File: src/rtl/pipe_trace_buffer_pkg.sv
// rtl/pipe_trace_buffer_pkg.sv - state encodings and entry layout for the trace buffer
// TRACE_TIMESTAMP_EN widens each entry by a 32-bit cycle stamp.
package pipe_trace_buffer_pkg;

  localparam logic [1:0] ST_IDLE  = 2'd0;
  localparam logic [1:0] ST_ARMED = 2'd1;
  localparam logic [1:0] ST_POST  = 2'd2;
  localparam logic [1:0] ST_DONE  = 2'd3;

`ifdef TRACE_TIMESTAMP_EN
  localparam int STAMP_W = 32;
`else
  localparam int STAMP_W = 0;
`endif

  // Entry layout, LSB first: data, rd, pc, then stamp when present.
  function automatic int entry_w(input int xlen, input int ra_w);
    return 2 * xlen + ra_w + STAMP_W;
  endfunction

endpackage

File: src/rtl/pipe_trace_buffer_ram.sv
// rtl/pipe_trace_buffer_ram.sv - trace_ram: DEPTH x WIDTH, synchronous write, combinational read
module trace_ram #(
  parameter int DEPTH = 16,
  parameter int WIDTH = 8
) (
  input  logic                     clk,
  input  logic                     we,
  input  logic [$clog2(DEPTH)-1:0] waddr,
  input  logic [WIDTH-1:0]         wdata,
  input  logic [$clog2(DEPTH)-1:0] raddr,
  output logic [WIDTH-1:0]         rdata
);

  logic [WIDTH-1:0] mem_q [DEPTH];

  always_ff @(posedge clk) begin
    if (we) mem_q[waddr] <= wdata;
  end

  assign rdata = mem_q[raddr];

endmodule

File: src/rtl/pipe_trace_buffer.sv
// rtl/pipe_trace_buffer.sv - circular write-back trace capture with PC/manual trigger and drain port
// TRACE_TIMESTAMP_EN stores a free-running cycle stamp with every entry and drives out_stamp.
module pipe_trace_buffer
  import pipe_trace_buffer_pkg::*;
#(
  parameter int XLEN      = 64,
  parameter int RA_W      = 5,
  parameter int DEPTH     = 16,
  parameter int POST_TRIG = 8
) (
  input  logic                     clk,
  input  logic                     reset,
  input  logic                     wb_valid,
  input  logic                     wb_regwrite,
  input  logic [XLEN-1:0]          wb_pc,
  input  logic [RA_W-1:0]          wb_rd,
  input  logic [XLEN-1:0]          wb_data,
  input  logic                     arm,
  input  logic                     stop,
  input  logic                     trig_en,
  input  logic [XLEN-1:0]          trig_pc,
  output logic                     out_valid,
  input  logic                     out_ready,
  output logic [XLEN-1:0]          out_pc,
  output logic [RA_W-1:0]          out_rd,
  output logic [XLEN-1:0]          out_data,
  output logic [31:0]              out_stamp,
  output logic [$clog2(DEPTH):0]   count,
  output logic                     overflow,
  output logic                     done
);

  localparam int AW = $clog2(DEPTH);
  localparam int CW = AW + 1;
  localparam int EW = entry_w(XLEN, RA_W);

  if (DEPTH < 2 || (DEPTH & (DEPTH - 1)) != 0) begin : g_bad_depth
    $error("pipe_trace_buffer: DEPTH must be a power of two >= 2");
  end
  if (POST_TRIG < 0 || POST_TRIG >= DEPTH) begin : g_bad_post
    $error("pipe_trace_buffer: POST_TRIG must be in [0, DEPTH)");
  end

  logic [1:0]    state_q, state_d;
  logic [AW-1:0] wptr_q, wptr_d;
  logic [CW-1:0] count_q, count_d;
  logic [AW-1:0] post_cnt_q, post_cnt_d;
  logic          overflow_q, overflow_d;
  logic          capture, trigger, ram_we;
  logic [AW-1:0] rptr;
  logic [EW-1:0] ram_wdata, ram_rdata;

  assign capture = wb_valid & wb_regwrite & ((state_q == ST_ARMED) | (state_q == ST_POST));
  assign trigger = (state_q == ST_ARMED) & trig_en & capture & (wb_pc == trig_pc);

  always_comb begin
    state_d    = state_q;
    wptr_d     = wptr_q;
    count_d    = count_q;
    post_cnt_d = post_cnt_q;
    overflow_d = overflow_q;
    ram_we     = 1'b0;
    if (capture) begin
      ram_we = 1'b1;
      wptr_d = wptr_q + AW'(1);
      if (count_q == CW'(DEPTH)) overflow_d = 1'b1;
      else                       count_d    = count_q + CW'(1);
    end
    case (state_q)
      ST_IDLE: begin
        if (arm) begin
          state_d    = ST_ARMED;
          wptr_d     = '0;
          count_d    = '0;
          overflow_d = 1'b0;
        end
      end
      ST_ARMED: begin
        // A manual stop outranks a coincident PC match; either way the entry is kept.
        if (stop) begin
          state_d = ST_DONE;
        end else if (trigger) begin
          if (POST_TRIG == 0) begin
            state_d = ST_DONE;
          end else begin
            state_d    = ST_POST;
            post_cnt_d = AW'(POST_TRIG);
          end
        end
      end
      ST_POST: begin
        if (stop) begin
          state_d = ST_DONE;
        end else if (capture) begin
          post_cnt_d = post_cnt_q - AW'(1);
          if (post_cnt_q == AW'(1)) state_d = ST_DONE;
        end
      end
      default: begin
        if (arm) begin
          state_d    = ST_ARMED;
          wptr_d     = '0;
          count_d    = '0;
          overflow_d = 1'b0;
        end else if (out_valid && out_ready) begin
          count_d = count_q - CW'(1);
        end
      end
    endcase
  end

  always_ff @(posedge clk) begin
    if (reset) begin
      state_q    <= ST_IDLE;
      wptr_q     <= '0;
      count_q    <= '0;
      post_cnt_q <= '0;
      overflow_q <= 1'b0;
    end else begin
      state_q    <= state_d;
      wptr_q     <= wptr_d;
      count_q    <= count_d;
      post_cnt_q <= post_cnt_d;
      overflow_q <= overflow_d;
    end
  end

`ifdef TRACE_TIMESTAMP_EN
  logic [31:0] stamp_q, stamp_d;

  assign stamp_d = stamp_q + 32'd1;

  always_ff @(posedge clk) begin
    if (reset) stamp_q <= '0;
    else       stamp_q <= stamp_d;
  end

  assign ram_wdata = {stamp_q, wb_pc, wb_rd, wb_data};
  assign out_stamp = ram_rdata[EW-1 -: 32];
`else
  assign ram_wdata = {wb_pc, wb_rd, wb_data};
  assign out_stamp = 32'd0;
`endif

  // Oldest surviving entry sits count slots behind the write pointer.
  assign rptr = wptr_q - count_q[AW-1:0];

  trace_ram #(
    .DEPTH (DEPTH),
    .WIDTH (EW)
  ) u_ram (
    .clk   (clk),
    .we    (ram_we),
    .waddr (wptr_q),
    .wdata (ram_wdata),
    .raddr (rptr),
    .rdata (ram_rdata)
  );

  assign out_data  = ram_rdata[XLEN-1:0];
  assign out_rd    = ram_rdata[XLEN +: RA_W];
  assign out_pc    = ram_rdata[XLEN + RA_W +: XLEN];
  assign out_valid = (state_q == ST_DONE) && (count_q != '0);
  assign count     = count_q;
  assign overflow  = overflow_q;
  assign done      = (state_q == ST_DONE);

endmodule

File: config.mk
export PLATFORM = asap7
export DESIGN_NAME = pipe_trace_buffer
export DESIGN_NICKNAME = d
export VERILOG_FILES = /design/src/rtl/pipe_trace_buffer_pkg.sv /design/src/rtl/pipe_trace_buffer_ram.sv /design/src/rtl/pipe_trace_buffer.sv
export SDC_FILE = /design/constraint.sdc
export NUM_CORES = 2
export LEC_CHECK = 0
export ABC_AREA = 1
export ABC_CLOCK_PERIOD_IN_PS = 530
export BUFFER_PORTS_ARGS = -buffer_cell BUFx2_ASAP7_75t_R
export CORE_ASPECT_RATIO = 0.7
export CORE_MARGIN = 0.75
export CORE_UTILIZATION = 30
export CORNER = TC
export DETAILED_ROUTE_END_ITERATION = 8
export GPL_TIMING_DRIVEN = 0
export SKIP_LAST_GASP = 1
export SLEW_MARGIN = 20
export SYNTH_ARGS = -nofsm -noshare
export SYNTH_HDL_FRONTEND = slang
export SYNTH_SLANG_ARGS = --single-unit
File: constraint.sdc
# times in ps, capacitances in fF
create_clock -name clk -period 530 [get_ports clk]
set_input_delay 159 -clock clk [delete_from_list [all_inputs] [get_ports clk]]
set_output_delay 159 -clock clk [all_outputs]
set_load 2 [all_outputs]
# Word-level counts from Yosys, hierarchy flattened

Memory sizes are Yosys's and may differ from the RTL's.
Index checks and enable logic that the tools add are counted.

Bits in registers: 16
Output and inout port bits: 173
Memories: 1
Bits in writable memories: 2128
Bits of input ports: 205

Memory list:

| memory      | words | bits a word | rd ports | clocked after Yosys merged registers in | wr ports | line                        | RTL |
|---|---|---|---|---|---|---|---|
| u_ram.mem_q | 16    | 133         | 1        | 0                                       | 1        | pipe_trace_buffer_ram.sv:14 | `logic [WIDTH-1:0] mem_q [DEPTH];` |

Reduce and logical (&&, ||, !) cells: 9
Eq/ne operators: 13
Bitwise logic cells: 6
Multiplexer cells: 28
Add/sub/neg operators: 5

Operators by type and width:

| kind                                                                  | number |
|---|---|
| 64-bit equality test                                                  | 1 |
| 4-bit 2-to-1 mux                                                      | 7 |
| 5-bit 2-to-1 mux                                                      | 5 |
| 2-bit 2-to-1 mux                                                      | 6 |
| 5-bit case mux with 2 select lines                                    | 1 |
| 2-bit != test, second input constant                                  | 4 |
| 4-bit case mux with 2 select lines                                    | 1 |
| 1-bit 2-to-1 mux                                                      | 7 |
| 3-bit != test, second input constant                                  | 2 |
| 5-bit by 1-bit adder with 5-bit output, second input constant         | 1 |
| 1-bit AND                                                             | 5 |
| 5-bit equality test, second input constant                            | 1 |
| 5-bit AND reduction                                                   | 1 |
| 5-bit nonzero test                                                    | 1 |
| 5-bit by 1-bit subtractor with 5-bit output, second input constant    | 1 |
| 4-bit by 1-bit adder with 4-bit output, second input constant         | 1 |
| 2-bit equality test, second input constant                            | 2 |
| 4-bit by 1-bit equality test with 1-bit output, second input constant | 1 |
| 2-bit case mux with 2 select lines                                    | 1 |
| 4-bit AND reduction                                                   | 1 |
| 4-bit by 1-bit subtractor with 4-bit output, second input constant    | 1 |
| 4-bit subtractor                                                      | 1 |
| 3-bit by 2-bit != test with 1-bit output, second input constant       | 1 |
| 3-bit nonzero test                                                    | 1 |
| 6 further kinds                                                       | 7 |

# Longest topological paths before layout

Word-level depth: 8
Depth in mapped cells: 14

# Hierarchy

A second synthesis with hierarchy kept.

Cell total of the unflattened synthesis: 12134
Area total of the unflattened synthesis: 1571.928 um2

By module, submodules not included:

| module            | sequential area each (um2) | cells each | times used | area an instance (um2) |
|---|---|---|---|---|
| trace_ram         | 620.525                    | 11728      | 1          | 1525.782 |
| pipe_trace_buffer | 4.666                      | 406        | 1          | 46.146 |

# Least setup slack after synthesis

No wires, ideal clock.

Kind: reg2out
From: register count_q[0], in the netlist count[0]
To: output out_pc[16]
Required time: 371.0 ps
Arrival time: 386.0 ps
Slack: -15.0 ps
Path buffers: 3
Cell stages (with the launch flop): 15
Cells stage by stage: DFFHQNx1 -> BUFx6f -> INVx4 -> NAND2x1 -> INVx1 -> FAx1 -> FAx1 -> XOR2x2 -> XOR2x2 -> INVx1 -> BUFx2 -> BUFx2 -> OAI21x1 -> AO21x1 -> NAND2x1

Word-level cells in the longest chain between the ends: 2

Ends and longest elaborated chain:

| element                | line                     | RTL |
|---|---|---|
| start, declared        | pipe_trace_buffer.sv:46  | `logic [CW-1:0] count_q, count_d;` |
| start signal, assigned | pipe_trace_buffer.sv:122 | `count_q <= count_d;` |
| 4-bit subtractor       | pipe_trace_buffer.sv:146 | `assign rptr = wptr_q - count_q[AW-1:0];` |
| memory 16 x 133 bit    | n/a                      |  |
| end, declared          | pipe_trace_buffer.sv:24  | `output logic [XLEN-1:0] out_pc,` |

Every way passes these cells.

# Final worst setup path

From: register count_q[0], in the netlist count[0]
To: output out_pc[12]

The elaborated chain is that of the path after synthesis.

==> flow_metrics.tcl <==
set metrics [dict create \
    grt_max_degree 27 \
    fin_setup_tns_ps -27873 \
    num_vias 124114 \
    fp-row-count 215 \
    rsz0062_at_grt "yes" \
    worst_ep_arrival_time_ps 600 \
    power_density_nw_per_um2 7930 \
    routed_wirelength_um 70500 \
    finalInstanceArea_um2 1590 \
    final_cell_mix "AO21x1 (2410), NAND2x1 (2378), DFFHQNx1 (2144)" \
    drc 0 \
    crit_type "reg2out" \
    cts_tree "built" \
    hp-class "in2reg" \
    layout.cells.non_filler 12340 \
    whs_path_depth 2 \
    drv_cap 0 \
    num_antenna_cells 0 \
    design.core.area_um2 4830 \
    layout_setup_ws_ps -229 \
    hold-worst-slack_ps 48.6 \
    period_share_pct 143 \
    critPathCaptureType "output port" \
    area_growth_syn_to_layout_pct 8.89 \
    h-tree-depth 3 \
    dp.cells 12094 \
    routabilityCongestion 0.678 \
    drtIter0Drc 2721 \
    failed_checks "setup timing" \
    finalSetupViolations 133 \
    viasPerCell 10.1 \
    clock-skew-final_ps 19.9 \
    die-area_um2 5070 \
    cts_sinks 2144 \
    ant_nets 0 \
    start_util_pct 30.1 \
    first_pass_iters 6 \
    dieHeight_um 59.8 \
    fmax_ghz 1.32 \
    root_buffer "BUFx16f" \
    numCtsBuffers 105 \
    tightestPinTransition_ps 152 \
    worstPathRequired_ps 371 \
    clk_pin_slew_ps 25 \
    final_common_cell "AO21x1" \
    port_buffers 281 \
    min_from "wb_data[11]" \
    worstPathMaxFanout 10 \
    rr_worst_depth 10 \
    status "finished, violations left" \
    synth_area_per_cell_um2 0.132 \
    ys_ff_latch 2144 \
    worstSetupStartpointType "register" \
    wl_per_cell_um 5.71 \
    crit_start "count[0]" \
    synth_warnings 1 \
    slew_viol_final 0 \
    overflow 0 \
    io_pins 378 \
    clockBufferDepth 3 \
    rr_startpoint "state_q[1]" \
    synthCells 11027 \
    vdd.ir_drop.worst_uv 4310 \
    grt_usage_pct 15.8 \
    dp_hpwl_um 49200 \
    synth_flop_cell "DFFHQNx1" \
    synth-async-reset-ratio_pct 0 \
    nets 11701 \
    clock_latency_ps 129 \
    ys_seq_area_share_pct 42.9 \
    fp.dieW_um 84.8 \
    netlist_area_um2 1460 \
    grt_first_pass_wirelength_um 86400 \
    p_leak_nw 1780 \
    relSlewSlack_pct 52.5 \
    grt_pass1_vias 92415 \
    drive_gt1_share_pct 35.0 \
    placed_area_um2 1500 \
    n_fill_cell 22104 \
    synth_cell_types 36 \
    finalHoldViolations 0 \
    finalCriticalPeriod_ps 759 \
]
[through the flow]
| step | util, % | setup WS, ps | total power, W |
|---|---|---|---|
| CTS | 32.6 | -229 | 0.0124 |
| global route | 32.8 | -225 | 0.0127 |
| detailed placement | 31.1 | -238 | 0.00828 |
| floorplan | - | 0.393 | 0.00729 |
| finish | 32.8 | -229 | 0.0126 |
| global placement | 31.1 | -236 | 0.00828 |
[layout make-up]
type                       count  area, µm²  area share, %
timing repair inverter         1     0.0583        0.00368
multi-input combinational   7692        725           45.7
tie                           32       1.40         0.0882
clock buffer                 166       56.2           3.54
timing repair buffer         329       27.5           1.73
clock inverter                32       5.47          0.345
buffer                      1136        121           7.61
inverter                      53       2.65          0.167
sequential                  2144        625           39.4
tap                          755       22.0           1.39
[what timing repair did]
action | in CTS | in global routing
resized for setup | 460 | 193
gates cloned | 5 | 10
setup buffers | 13 | 21
hold buffers | 0 | 0
pin swaps | 26 | 44
endpoints found under the setup margin | 134 | 134
[final timing paths]
path / to / slack (ps)
worst min-delay path: u_ram.mem_q[14][11] / 49
worst max-delay path: out_pc[12] / -229
worst max register to register: u_ram.mem_q[0][86] / 57
worst min register to register: u_ram.mem_q[14][11] / 65
[cell families (layout without fill, tap and decap cells)]
logic type	after synthesis	after routing	synth area share [%]
buffers and inverters	1190	1717	7.34
adder cells (fa/ha/maj)	2	2	0.0280
AND/OR/NAND/NOR	2723	2723	16.6
XOR/XNOR	87	87	0.958
flip-flops	2144	2144	42.9
AO/OA/AOI/OAI	4880	4880	32.2
other	1	32	0.00300
[power breakdown]
group,switching (W),internal (W),total [W]
registers,0.000143,0.00512,0.00526
clock network,0.00186,0.00240,0.00426
logic,0.00178,0.00128,0.00306
[Yosys cell counts, types with 21 or more instances]
cell type,instances,area (µm²)
AO21x1,2418,212
NAND2x1,2385,209
DFFHQNx1,2144,625
OA21x2,2138,218
BUFx2,766,55.8
OAI21x1,204,23.8
BUFx3,149,13.0
AND3x1,121,10.6
BUFx4f,109,12.7
AND2x2,90,7.87
AOI21x1,69,8.05
NOR2x1,59,5.16
BUFx12f,56,14.7
BUFx6f,55,8.02
XNOR2x2,50,8.02
INVx1,48,2.10
XOR2x2,37,5.93
OAI22x1,26,3.79
OA22x2,21,3.06
[registers in the layout, indices dropped and copies added (netlist names)]
register	flops
u_ram.mem_q	2128
count	5
post_cnt_q	4
wptr_q	4
state_q	2
overflow	1
[layer usage]
layer	GRT usage, %	up-vias	wire length [µm]
M1	-	37995	-
M2	35.1	69725	23700
M3	26.4	14323	27700
M4	13.2	1850	16000
M5	3.75	199	2850
M6	0.00121	22	163
M7	0.0543	-	57
[worst max-delay path: stages (launching register included)]
cell,delay [ps]
DFFHQNx1,54
BUFx6f,24
INVx6,9
NAND2x2,11
INVx2,10
FAx1,47
BUFx3,37
BUFx3,25
INVx2,15
BUFx2,49
AO21x1,33
AO21x1,22
AND2x2,19
AO21x1,26
OAI22x1,40
BUFx3,34
No activity file was read; power rests on OpenSTA's default activity.
